[config.mk]
export PLATFORM = asap7
export DESIGN_NAME = key_state_decoder
export DESIGN_NICKNAME = d
export VERILOG_FILES = /design/src/rtl/key_state_decoder.sv
export SDC_FILE = /design/constraint.sdc
export NUM_CORES = 1
export LEC_CHECK = 0
export ABC_AREA = 1
export BUFFER_PORTS_ARGS = -buffer_cell BUFx2_ASAP7_75t_R
export CAP_MARGIN = 15
export CORE_MARGIN = 1.5
export CORE_UTILIZATION = 30
export CORNER = WC
export CTS_CLUSTER_SIZE = 16
export DETAILED_ROUTE_END_ITERATION = 16
export GPL_TIMING_DRIVEN = 1
export HOLD_SLACK_MARGIN = 6.0
export MAX_ROUTING_LAYER = M5
export PLACE_DENSITY = 0.47
export SETUP_SLACK_MARGIN = 10.0
export SLEW_MARGIN = 20
export SYNTH_ARGS = -nofsm -noshare
export SYNTH_HDL_FRONTEND = slang
export SYNTH_SLANG_ARGS = --single-unit
[constraint.sdc]
# times in ps, capacitances in fF
create_clock -name clock -period 620 [get_ports clock]
set_input_delay 62 -clock clock [delete_from_list [all_inputs] [get_ports clock]]
set_output_delay 62 -clock clock [all_outputs]
set_load 10 [all_outputs]
[src/rtl/key_state_decoder.sv]
// PS/2 scan-code decoder: turns make/break byte sequences into four held
// movement levels (arrow keys, optionally aliased by W/A/S/D).
module key_state_decoder #(
    parameter bit          ENABLE_WASD    = 1'b1,
    parameter logic [31:0] PREFIX_TIMEOUT = 32'd500000
) (
    input  logic       clock,
    input  logic       reset,
    input  logic [7:0] byte_in,
    input  logic       byte_valid,
    output logic       turn_right,
    output logic       turn_left,
    output logic       move_forward,
    output logic       move_backward,
    output logic       key_event
);

    typedef enum logic [2:0] {
        S_IDLE       = 3'd0,
        S_EXT        = 3'd1,
        S_BREAK      = 3'd2,
        S_EXT_BREAK  = 3'd3,
        S_PAUSE_SKIP = 3'd4
    } state_t;

    state_t      state;
    logic [2:0]  skip_cnt;
    logic [31:0] timeout_cnt;

    // Bit order everywhere: 0 right, 1 left, 2 forward, 3 backward.
    logic [3:0] arrow_bits;
    logic [3:0] wasd_bits;
    logic [3:0] arrow_next;
    logic [3:0] wasd_next;
    logic [3:0] arrow_hit;
    logic [3:0] wasd_hit;
    logic [3:0] out_vec;
    logic [3:0] out_next;

    always_comb begin
        arrow_hit = 4'b0000;
        case (byte_in)
            8'h74:   arrow_hit = 4'b0001;
            8'h6B:   arrow_hit = 4'b0010;
            8'h75:   arrow_hit = 4'b0100;
            8'h72:   arrow_hit = 4'b1000;
            default: arrow_hit = 4'b0000;
        endcase
        wasd_hit = 4'b0000;
        case (byte_in)
            8'h23:   wasd_hit = 4'b0001;
            8'h1C:   wasd_hit = 4'b0010;
            8'h1D:   wasd_hit = 4'b0100;
            8'h1B:   wasd_hit = 4'b1000;
            default: wasd_hit = 4'b0000;
        endcase
        wasd_hit = wasd_hit & {4{ENABLE_WASD}};
    end

    always_comb begin
        arrow_next = arrow_bits;
        wasd_next  = wasd_bits;
        if (byte_valid) begin
            case (state)
                S_IDLE: begin
                    if (byte_in == 8'hAA) begin
                        arrow_next = 4'b0000;
                        wasd_next  = 4'b0000;
                    end else begin
                        wasd_next = wasd_bits | wasd_hit;
                    end
                end
                S_EXT:       arrow_next = arrow_bits | arrow_hit;
                S_BREAK:     wasd_next  = wasd_bits & ~wasd_hit;
                S_EXT_BREAK: arrow_next = arrow_bits & ~arrow_hit;
                default: begin
                    arrow_next = arrow_bits;
                    wasd_next  = wasd_bits;
                end
            endcase
        end
        out_next = arrow_next | wasd_next;
    end

    always_ff @(posedge clock) begin
        if (!reset) begin
            state       <= S_IDLE;
            skip_cnt    <= 3'd0;
            timeout_cnt <= 32'd0;
            arrow_bits  <= 4'b0000;
            wasd_bits   <= 4'b0000;
            out_vec     <= 4'b0000;
            key_event   <= 1'b0;
        end else begin
            arrow_bits <= arrow_next;
            wasd_bits  <= wasd_next;
            out_vec    <= out_next;
            key_event  <= (out_next != out_vec);
            if (byte_valid) begin
                timeout_cnt <= 32'd0;
                case (state)
                    S_IDLE: begin
                        case (byte_in)
                            8'hE0:   state <= S_EXT;
                            8'hF0:   state <= S_BREAK;
                            8'hE1: begin
                                state    <= S_PAUSE_SKIP;
                                skip_cnt <= 3'd7;
                            end
                            default: state <= S_IDLE;
                        endcase
                    end
                    S_EXT:   state <= (byte_in == 8'hF0) ? S_EXT_BREAK : S_IDLE;
                    S_PAUSE_SKIP: begin
                        skip_cnt <= skip_cnt - 3'd1;
                        if (skip_cnt == 3'd1) state <= S_IDLE;
                    end
                    default: state <= S_IDLE;
                endcase
            end else if (state != S_IDLE) begin
                // The counter would reach PREFIX_TIMEOUT on this edge: abandon
                // the partial sequence and clear it instead of storing that value.
                if (timeout_cnt == PREFIX_TIMEOUT - 32'd1) begin
                    state       <= S_IDLE;
                    timeout_cnt <= 32'd0;
                end else begin
                    timeout_cnt <= timeout_cnt + 32'd1;
                end
            end else begin
                timeout_cnt <= 32'd0;
            end
        end
    end

    assign turn_right    = out_vec[0];
    assign turn_left     = out_vec[1];
    assign move_forward  = out_vec[2];
    assign move_backward = out_vec[3];

endmodule

==> impl.org, run 1 <==
** Route
- Number of design rule violations left after detail routing :: 0
- Pre-antenna DRT Iters :: 2
- Remaining antenna violation count :: 0
- Initial DRC count :: just over 80
- Summing over every cut layer, the via total after detailed routing is about 3000.
- Final routed wire length divided by cell count :: approximately 1.5 um
- The routed design has 779 um of wire.
- Using the TritonRoute via totals, the vias-per-cell ratio works out to 5.788.

** Worst setup path
- Crit path max fanout :: 9
- Tracing the worst setup path back leads to its startpoint at state[0].
- The setup path with the least slack is of type flop to flop.
- The worst register-to-register path begins at state[0].
- On the critical path, the stage with the largest delay is an instance of DFFHQNx1_ASAP7_75t_R.
- At the worst endpoint, the arrival time is around 560 ps.
- The worst setup path is captured at a flop.
- Setup crit start kind :: flop
- The largest single stage delay on the critical path is ~130 ps.
- Cell Chain, Critical Path :: AND2x4, NAND2x2, AOI21x1, NOR2x1, OAI21x1, NOR2x1, XOR2x2, NOR2x1, AOI21x1
- The cell that appears most often on the critical path is NOR2x1_ASAP7_75t_R.
- Critical path required time :: roughly 700 ps

** STA
- Post-layout min period :: 495.4 ps
- Setup repair after global routing left no endpoint under its margin.
- The hold violation count in the final report came to 0.
- Maximum clock frequency :: 2019 MHz
- Max-slew violation count :: 0
- Setup-failing EPs final :: 0
- Final worst-path cycle share :: 79.90%
- Final hold analysis gives a worst-case slack of roughly 21 ps.
- Worst-case headroom to the max-slew limit :: 45.29%
- For the pin with the worst max-slew slack, the measured transition is 175.1 ps.
- Worst-case setup margin in the final layout :: ~120 ps
- Sum of negative setup slack :: 0 ps
- Across the routed clock network, the largest skew measured is 6.929 ps.

** Floorplan
- In this run the core area contains 45 standard-cell rows.
- I/O pin total :: 16
- The total area inside the core boundary comes to approximately 150 sq um.
- Die Wd :: about 15 um
- The die is 15.43 um tall.
- For this configuration, the core starts out at a cell density of 30.85%.
- Die area :: 238.1 sq um

** Clock tree
- The tree is rooted in a BUFx4_ASAP7_75t_R.
- The number of setup buffers added after CTS is 0.
- Post-cts hold buffer count :: 0
- At the later pin of the worst-skew pair, clock insertion delay measures between 80 and 90 ps.
- Clock buffers created by TritonCTS :: 5
- Number of H-tree levels :: 2
- Number of buffers on the longest clock path :: 2
- Clock net sink count :: between 50 and 60
- Clock-pin slew was measured on the worst setup and hold paths at between 40 and 50 ps.
- In this run, post-CTS repair resized a total of 0 instances.
- TritonCTS built the clock tree.

** Power and ir drop
- Total leakage power :: approximately 0.61 uW
- VDD sags by at most roughly 0.0013 V.
- Power spread over the standard cell area amounts to 2807 nW/um^2.

** Logic synthesis
- Of the post-synthesis cell area, the dominant cell type holds 32.09%.
- Ranking of synthesized cells by instance count :: INVx1_ASAP7_75t_R (77), NAND2x1_ASAP7_75t_R (60), NOR2x1_ASAP7_75t_R (52)
- Yosys warnings :: 1
- The number of nets handed over by synthesis was around 420.
- Fraction of registers with async set or reset after synthesis :: 0%
- Avg Synthesized Cell Area :: around 0.11 sq um
- Count of mapped cells out of synthesis :: 412
- Cell types with the largest area share after synthesis :: DFFHQNx1_ASAP7_75t_R (32%), NAND2x1_ASAP7_75t_R (11%), NOR2x1_ASAP7_75t_R (9.8%)
- Count leader, synth :: INVx1_ASAP7_75t_R
- Number of library cell types mapped by synthesis :: 30
- Total standard cell area after synthesis :: roughly 46 sq um
- Top flip-flop cell by instance count after synthesis :: DFFHQNx1_ASAP7_75t_R
- Largest area contributor in the netlist :: DFFHQNx1_ASAP7_75t_R
- Part of the Yosys area used for sequential elements :: between 30% and 40%
- After synthesis the netlist holds a flip-flop and latch count of 51.

** Min path
- The worst hold path belongs to the class primary input to flop.
- The worst hold path begins at byte_valid.

** GRT
- Entering global routing, the biggest net connects 18 pins.
- Via count of the first global-routing pass :: 2928
- Across every metal layer, demand over resource in global routing totals between 5 and 6%.
- First-pass GRT wire length :: approximately 1300 um
- Congestion Overflow GR :: 0

** Placement
- The placed instances occupy a cell area of around 49 sq um.
- Number of buffer cells added on primary ports :: 15
- The congestion estimate from routability-driven global placement came to between 0.5 and 0.6.
- Setup WS pre-CTS :: approximately 130 ps
- Post-detailed-placement half-perimeter wirelength :: 625.4 um

** Run status
- Result of the run :: finished, final reports clean

** Flow run
- Max-cap violations in this run came to 0.

** Finish
- 0 antenna diodes ended up in the layout.
- The multi-input combinational cells in the finished layout cover a total of about 27 sq um.
- Sequential cell area :: ~15 sq um
- Counting the fill cells in the layout gives 780.
- The area growth from synthesis to layout is 9.971%.
- After routing the design area is 50.97 sq um.
- Fraction of final layout cells with drive strength greater than 1 :: between 10% and 20%
- Post-layout nets :: about 440
==> area by class of cell <==
type	instances	share of cell area, %
Multi-Input combinational cell	273	53.35
Sequential cell	51	29.18
Inverter	80	6.951
Tap cell	90	5.149
Timing Repair Buffer	17	2.431
Clock buffer	7	2.260
Clock inverter	1	0.6865
==> routing by layer <==
layer	routed length, um	track usage [%]	up-vias	part of all wire, %
M3	383	8.406	50	49
M4	24	1.315	19	3.1
M7	0	-	-	0
M1	-	-	1324	-
M5	20	1.261	0	2.6
M2	350	9.310	1611	45
M6	0	-	0	0
==> flip-flops by register name (all words and copies together), names as in the netlist <==
name / flops
timeout_cnt: 32
arrow_bits: 4
out_vec: 4
wasd_bits: 4
skip_cnt: 3
state: 3
key_event: 1
==> power breakdown <==
part	leakage, uW	switching [uW]	internal [uW]
Clock	0.0248	27.4	30.7
Sequential	0.128	0.0666	76.1
Combinational	0.458	5.78	2.41
==> final timing paths <==
check                                       end  depth (start not counted)  slack [ps]
worst max-delay path                  key_event                          9         125
worst min-delay path                   state[0]                          3          21
worst max register to register        key_event                          9         125
worst min register to register  timeout_cnt[18]                          1          82
==> critical path: cells and delay by family (launching register included) <==
| family | cells | cell delay, ps |
|---|---|---|
| compound gates | 3 | 122 |
| simple gates | 5 | 161 |
| xor+xnor | 1 | 55 |
| flops | 1 | 130 |
==> cell families after synthesis <==
logic type             count (synthesis)  synth area share (%)
AO/OA/AOI/OAI                         67                 15.98
XOR/XNOR                               6                 2.076
buffers and inverters                 88                 9.248
flip-flops                            51                 32.09
AND/OR/NAND/NOR                      200                 40.61
==> cells in the final DEF (no fill, tap or decap), types with 2 or more instances in the layout <==
cell type	instances
OR4x1_ASAP7_75t_R	7
NAND2x2_ASAP7_75t_R	3
AND2x2_ASAP7_75t_R	23
AND5x1_ASAP7_75t_R	2
AO21x1_ASAP7_75t_R	14
AOI21x1_ASAP7_75t_R	24
BUFx2_ASAP7_75t_R	17
OAI21x1_ASAP7_75t_R	27
OR3x1_ASAP7_75t_R	11
BUFx4_ASAP7_75t_R	5
DFFHQNx1_ASAP7_75t_R	51
INVx2_ASAP7_75t_R	3
AND3x1_ASAP7_75t_R	22
NOR2x1_ASAP7_75t_R	52
OR2x2_ASAP7_75t_R	2
NOR3x1_ASAP7_75t_R	5
AND4x1_ASAP7_75t_R	6
XOR2x2_ASAP7_75t_R	6
NAND2x1_ASAP7_75t_R	60
AND3x2_ASAP7_75t_R	2
INVx1_ASAP7_75t_R	77
==> metrics by stage <==
| stage | power [uW] | instances | util, % |
|---|---|---|---|
| 2_1_floorplan | 86.13 | 412 | - |
| 3_3_place_gp | 88.46 | 511 | 32.93 |
| 4_1_cts | 144.8 | 519 | 33.93 |
| 3_5_place_dp | 88.48 | 511 | 32.93 |
| 5_1_grt | 147.5 | 519 | 33.93 |
| 6_report | 143.1 | 519 | 33.93 |
Power figures use the tool's default switching activity.
==> run 2: changes to the inputs <==
==> constraint.sdc (replaced) <==
# times in ps, capacitances in fF
create_clock -name clock -period 505 [get_ports clock]
set_input_delay 50.5 -clock clock [delete_from_list [all_inputs] [get_ports clock]]
set_output_delay 50.5 -clock clock [all_outputs]
set_load 10 [all_outputs]
==> impl.org, run 2 (synthesis results as in run 1) <==
** Route
- Final routed wire length divided by cell count :: 1.478 um
- Initial DRC count :: 59
- Wire segments on M4 add up to 31 um in the final route.
- M3 wire len :: ~380 um
- DR vias/cell :: between 5 and 6
- Pre-antenna DRT Iters :: 4
- Remaining antenna violation count :: 0
- Routed signal wires occupy layers up through M5.
- For this block, the routed nets add up to ~770 um of wire.
- After detailed routing, the number of remaining DRC violations is 0.
- After detailed routing, the wire length on M2 is 334 um.
- Detailed routing inserted a total of ~3000 vias.

** Clock tree
- Counting the buffers created by CTS gives 5.
- Clock net sink count :: 51
- Insertion delay of the later-clocked pin in the worst-skew pair :: just under 90 ps
- Post-CTS Setup Inserts :: 0
- The clock passes through at most 2 buffers.
- Post-CTS resize count :: 0
- Clock-pin slew was measured on the worst setup and hold paths at ~42 ps.
- Number of H-tree levels :: 2
- TritonCTS built the clock tree.
- Clock root cell :: BUFx4_ASAP7_75t_R
- Post-cts hold buffer count :: 0

** STA
- The count of final max-slew check failures came to 0.
- Clock tree skew after final layout :: 7.056 ps
- The routed design could run at a clock period as short as around 460 ps.
- For the pin with the worst max-slew slack, the measured transition is 170.6 ps.
- Worst-case headroom to the max-slew limit :: 46.69%
- The hold violation count in the final report is 0.
- Unrepaired setup endpoints after global routing :: no
- Final worst-path cycle share :: 92.00%
- In the final timing run, aggregate negative setup slack is 0 ps.
- Setup violations remaining at the end of the flow were counted as 0.
- Maximum clock frequency :: 2152 MHz
- Across all setup checks in the final design, the least slack found is slightly above 40 ps.
- Hold_ws :: about 16 ps

** Floorplan
- Die area :: ~240 sq um
- For this configuration, the core starts out at a cell density of a little under a third.
- Die Wd :: ~15 um
- During I/O placement, the number of pins put on the boundary was 16.
- The die is ~15 um tall.
- Core area :: 150.2 sq um
- Row count :: 45

** Power and ir drop
- Maximum ir drop on the vdd rail :: roughly 0.0013 V
- Total power for the finished layout comes to about 170 uW.
- In this run the static leakage power is roughly 0.61 uW.
- For this design the ratio of total power to cell area is between 3000 and 4000 nW/um^2.

** Finish
- Once layout is complete, the cells apart from fillers number between 500 and 600.
- Diodes inserted :: 0
- Of the cells placed in the final design, the portion with a size suffix greater than 1 is between 10% and 20%.
- Commonest cells after routing, fill and taps aside :: INVx1_ASAP7_75t_R (77), NAND2x1_ASAP7_75t_R (60), NOR2x1_ASAP7_75t_R (52)
- Relative to the synthesized area, the layout overhead comes to 9.720%.
- Commonest non-fill, non-tap cell in the layout :: INVx1_ASAP7_75t_R
- Sequential cell area :: about 15 sq um
- Post-layout nets :: 441
- More flip-flops sit in one register than any other, and that register is timeout_cnt.
- Area of combinational cells with multiple inputs :: around 27 sq um
- The register with the most flip-flops in the layout has 32 of them.
- After filler insertion, the fill cell instance count of the layout stands at 734.

** Worst setup path
- The worst setup path is launched from a flop.
- The worst setup path is captured at a flop.
- Data on the critical path is required at its endpoint by about 590 ps.
- At the worst endpoint, the arrival time is between 500 and 600 ps.
- Crit path max fanout :: 14
- The critical path is of the flop to flop type.

** GRT
- Maximum number of pins on one net before global-route repair :: 16
- First-pass GRT wire length :: 1314 um
- The number of global-route vias before repair was 2986.
- Congestion Overflow GR :: 0
- Total global-route track usage :: under 10%

** Placement
- Final weighted congestion of routability-driven global placement :: 0.5692
- Prior to clock tree synthesis, the placed netlist has a worst setup slack of 39.33 ps.
- The HPWL after detailed placement is 625.8 um.
- Number of placed instances with taps included :: 513
- Number of buffer cells added on primary ports :: 15

** Flow run
- Across the run, the number of max-cap violations was 0.

** Min path
- In this run the worst hold path is classified as primary input to flop.

** Run status
- The run finished with clean final reports.
[run 2: final timing paths]
check	from	to	slack [ps]	cells past startpoint
hold reg to reg	timeout_cnt[18]	timeout_cnt[18]	80	1
setup reg to reg	timeout_cnt[0]	timeout_cnt[5]	40	8
hold / removal	byte_valid	state[0]	16	3
setup / recovery	timeout_cnt[0]	timeout_cnt[5]	40	8
[run 2: worst max-delay path, stage by stage (launching register included)]
cell	delay, ps
DFFHQNx1_ASAP7_75t_R	99
NOR2x1_ASAP7_75t_R	33
AND3x2_ASAP7_75t_R	62
NAND2x1_ASAP7_75t_R	17
OR3x1_ASAP7_75t_R	48
OAI21x1_ASAP7_75t_R	40
NOR2x2_ASAP7_75t_R	62
BUFx3_ASAP7_75t_R	64
AND2x2_ASAP7_75t_R	39
[run 2: metrics by stage]
step | cell area [sq um] | util, %
3_5_place_dp | 49.63 | 33.03
5_1_grt | 50.86 | 33.85
2_1_floorplan | 46.35 | -
6_report | 50.86 | 33.85
4_1_cts | 50.86 | 33.85
3_3_place_gp | 49.63 | 33.03
[run 2: area by class of cell]
class / count / area share (%)
repair buffers: 19 / 2.752
inverters: 80 / 6.967
flip-flops and latches: 51 / 29.24
multi-input cells: 273 / 53.47
well taps: 90 / 5.161
clock buffers: 8 / 2.408
[run 2: report_power, final]
part / leakage (uW) / internal (uW) / total (uW) / switching [uW]
Clock: 0.0233 / 37.6 / 68.4 / 30.8
Sequential: 0.128 / 93.5 / 93.7 / 0.0754
Combinational: 0.462 / 2.97 / 10.5 / 7.10
[run 2: per-layer routing]
metal	up-vias	global-route usage, %
M3	68	8.481
M7	-	-
M2	1613	8.970
M1	1327	-
M4	17	1.299
M6	0	-
M5	0	1.379
==> run 3: changes to the inputs <==
--- a/config.mk
+++ b/config.mk
@@ -15,7 +15,6 @@
 export DETAILED_ROUTE_END_ITERATION = 16
 export GPL_TIMING_DRIVEN = 1
 export HOLD_SLACK_MARGIN = 6.0
-export MAX_ROUTING_LAYER = M5
 export PLACE_DENSITY = 0.47
 export SETUP_SLACK_MARGIN = 10.0
 export SLEW_MARGIN = 20
==> impl.org, run 3 (synthesis results as in run 1) <==
** Clock tree
- The later pin in the worst-skew pair is clocked with a latency of ~90 ps.
- Clock buffers created by TritonCTS :: 5
- Clock root cell :: BUFx4_ASAP7_75t_R
- Number of buffers on the longest clock path :: 2
- Clock transition at the registers of the reported paths :: 47 ps
- Post-CTS Setup Inserts :: 0
- TritonCTS clock tree :: built
- The clock net in this run drives a total of 51 sinks.
- Number of H-tree levels :: 2
- Post-CTS resize count :: 0
- Hold repair after CTS inserted 0 buffers.

** Floorplan
- The die covers 238.1 sq um.
- Row count :: 45
- In this run the standard cell core region covers 150.2 sq um.
- I/O pin total :: 16
- In this run the horizontal extent of the chip is approximately 15 um.
- The floorplan step set the die height to roughly 15 um.
- Initial cell density of the core :: a little under a third

** Placement
- Post-detailed-placement half-perimeter wirelength :: roughly 620 um
- The count of buffers added on input and output ports is 15.
- Number of placed instances with taps included :: slightly above 500
- Routability-driven placement finished with a final weighted congestion of 0.5248.
- Placed instance area :: 49.63 sq um

** Route
- The first routing iteration left 38 violations.
- After detailed routing, the average wire length per cell comes to between 1 and 1.5 um.
- In the routed design, unresolved DRC markers number 0.
- After detailed routing, the M3 layer carries approximately 380 um of wire.
- M4 WL post-DR :: approximately 32 um
- Total length of routed wires :: between 700 and 800 um
- DR vias/cell :: a little under 6
- The detailed router placed around 3100 vias in this run.
- Top layer in use :: M5
- Pre-antenna DRT Iters :: 3
- In this run the remaining antenna-violating nets after routing total 0.
- For this block, wires on M2 add up to between 300 and 400 um.

** Finish
- More flip-flops sit in one register than any other, and that register is timeout_cnt.
- Summing all non-filler instances in the final layout gives an area of ~51 sq um.
- Commonest cells after routing, fill and taps aside :: INVx1_ASAP7_75t_R (77), NAND2x1_ASAP7_75t_R (60), NOR2x1_ASAP7_75t_R (52)
- The register with the most flip-flops in the layout has 32 of them.
- Final Core Density :: between 30% and 40%
- The count of cells in the finished layout, fillers not included, comes to between 500 and 600.
- The library cell used most frequently in the layout, excluding fill and tap cells, is INVx1_ASAP7_75t_R.
- After the last flow step, the layout net total stands at 441.
- Diodes inserted :: 0
- Layout overhead on the synthesized area :: 9.531%
- Fraction of final layout cells with drive strength greater than 1 :: ~16%

** STA
- Final worst-path cycle share :: between 90% and 100%
- Timing would allow up to 2149 MHz.
- Setup-failing EPs final :: 0
- The hold violation count in the final report is 0.
- The routed design could run at a clock period as short as ~470 ps.
- Headroom to the max-slew limit came out at between 40% and 50%.
- Sum of negative setup slack :: 0 ps
- Actual slew at the worst max-slew pin :: ~160 ps
- The count of final max-slew check failures is 0.
- Unrepaired setup endpoints after global routing :: no
- Clock tree skew after final layout :: around 8 ps

** Min path
- Hold/Removal Path Class :: primary input to flop
- The worst hold path passes through 3 cells.

** Worst setup path
- Path depth of the worst reg2reg path :: 8
- Crit path max fanout :: 14
- By startpoint and endpoint, the worst setup path is classified as flop to flop.
- Setup crit end kind :: flop
- Critical path required time :: between 500 and 600 ps
- The worst setup path is launched from a flop.
- At the worst endpoint, the arrival time is roughly 550 ps.

** GRT
- Maximum number of pins on one net before global-route repair :: 17
- The number of global-route vias before repair came to 2973.
- The first global-routing pass estimated 1316 um of wire.
- Total global-route track usage :: roughly 4.2%
- Congestion Overflow GR :: 0

** Power and ir drop
- PwrDens :: around 3300 nW/um^2
- Summed over all cells, the static leakage comes to ~0.6 uW.
- VDD sags by at most just over 0.001 V.

** Run status
- Result of the run :: finished, final reports clean

** Flow run
- The tool flagged a number of max-cap violations equal to 0.
[run 3: cell types whose count changed in the layout (fill, tap and decap cells not counted)]
cell and change:
BUFx10_ASAP7_75t_R -1, INVx6_ASAP7_75t_R +1
[run 3: final timing paths]
kind                        start               to  slack (ps)
setup reg to reg   timeout_cnt[0]   timeout_cnt[3]          40
setup / recovery   timeout_cnt[0]   timeout_cnt[3]          40
hold / removal         byte_valid         state[0]          12
hold reg to reg   timeout_cnt[18]  timeout_cnt[18]          80
[run 3: per-layer routing]
metal	vias up	track usage, %
M7	-	0
M6	0	0
M5	0	1.395
M4	18	1.201
M3	70	8.431
M2	1636	9.140
M1	1327	-
[run 3: worst max-delay path, stage by stage, from the launching register on]
cell and delay, ps:
DFFHQNx1_ASAP7_75t_R 99, NOR2x1_ASAP7_75t_R 33, AND3x2_ASAP7_75t_R 62, NAND2x1_ASAP7_75t_R 17
OR3x1_ASAP7_75t_R 48, OAI21x1_ASAP7_75t_R 40, NOR2x2_ASAP7_75t_R 61, BUFx3_ASAP7_75t_R 64
AND2x2_ASAP7_75t_R 39
[run 3: where the power goes]
| group | leakage [uW] | switching [uW] | internal (uW) |
|---|---|---|---|
| sequential | 0.128 | 0.0743 | 93.4 |
| clock | 0.0212 | 32.8 | 32.3 |
| combinational | 0.462 | 7.09 | 2.97 |
[run 3: cell type report]
type                    instances  area [sq um]
well taps                      90         2.624
inverters                      80         3.543
clock inverters                 1        0.1166
fillers                       736         99.48
multi-input cells             273         27.19
flip-flops and latches         51         14.87
repair buffers                 19         1.400
clock buffers                   7         1.021
[run 3: metrics by stage]
| step | hold WS, ps | power (uW) | setup WS [ps] |
|---|---|---|---|
| floorplan | 77.25 | 105.6 | 74.14 |
| global placement | 81.75 | 108.4 | 39.57 |
| detailed placement | 81.11 | 108.5 | 37.19 |
| CTS | 9.000 | 170.8 | 35.07 |
| global route | 9.511 | 174.1 | 14.17 |
| finish | 12.19 | 169.3 | 39.74 |
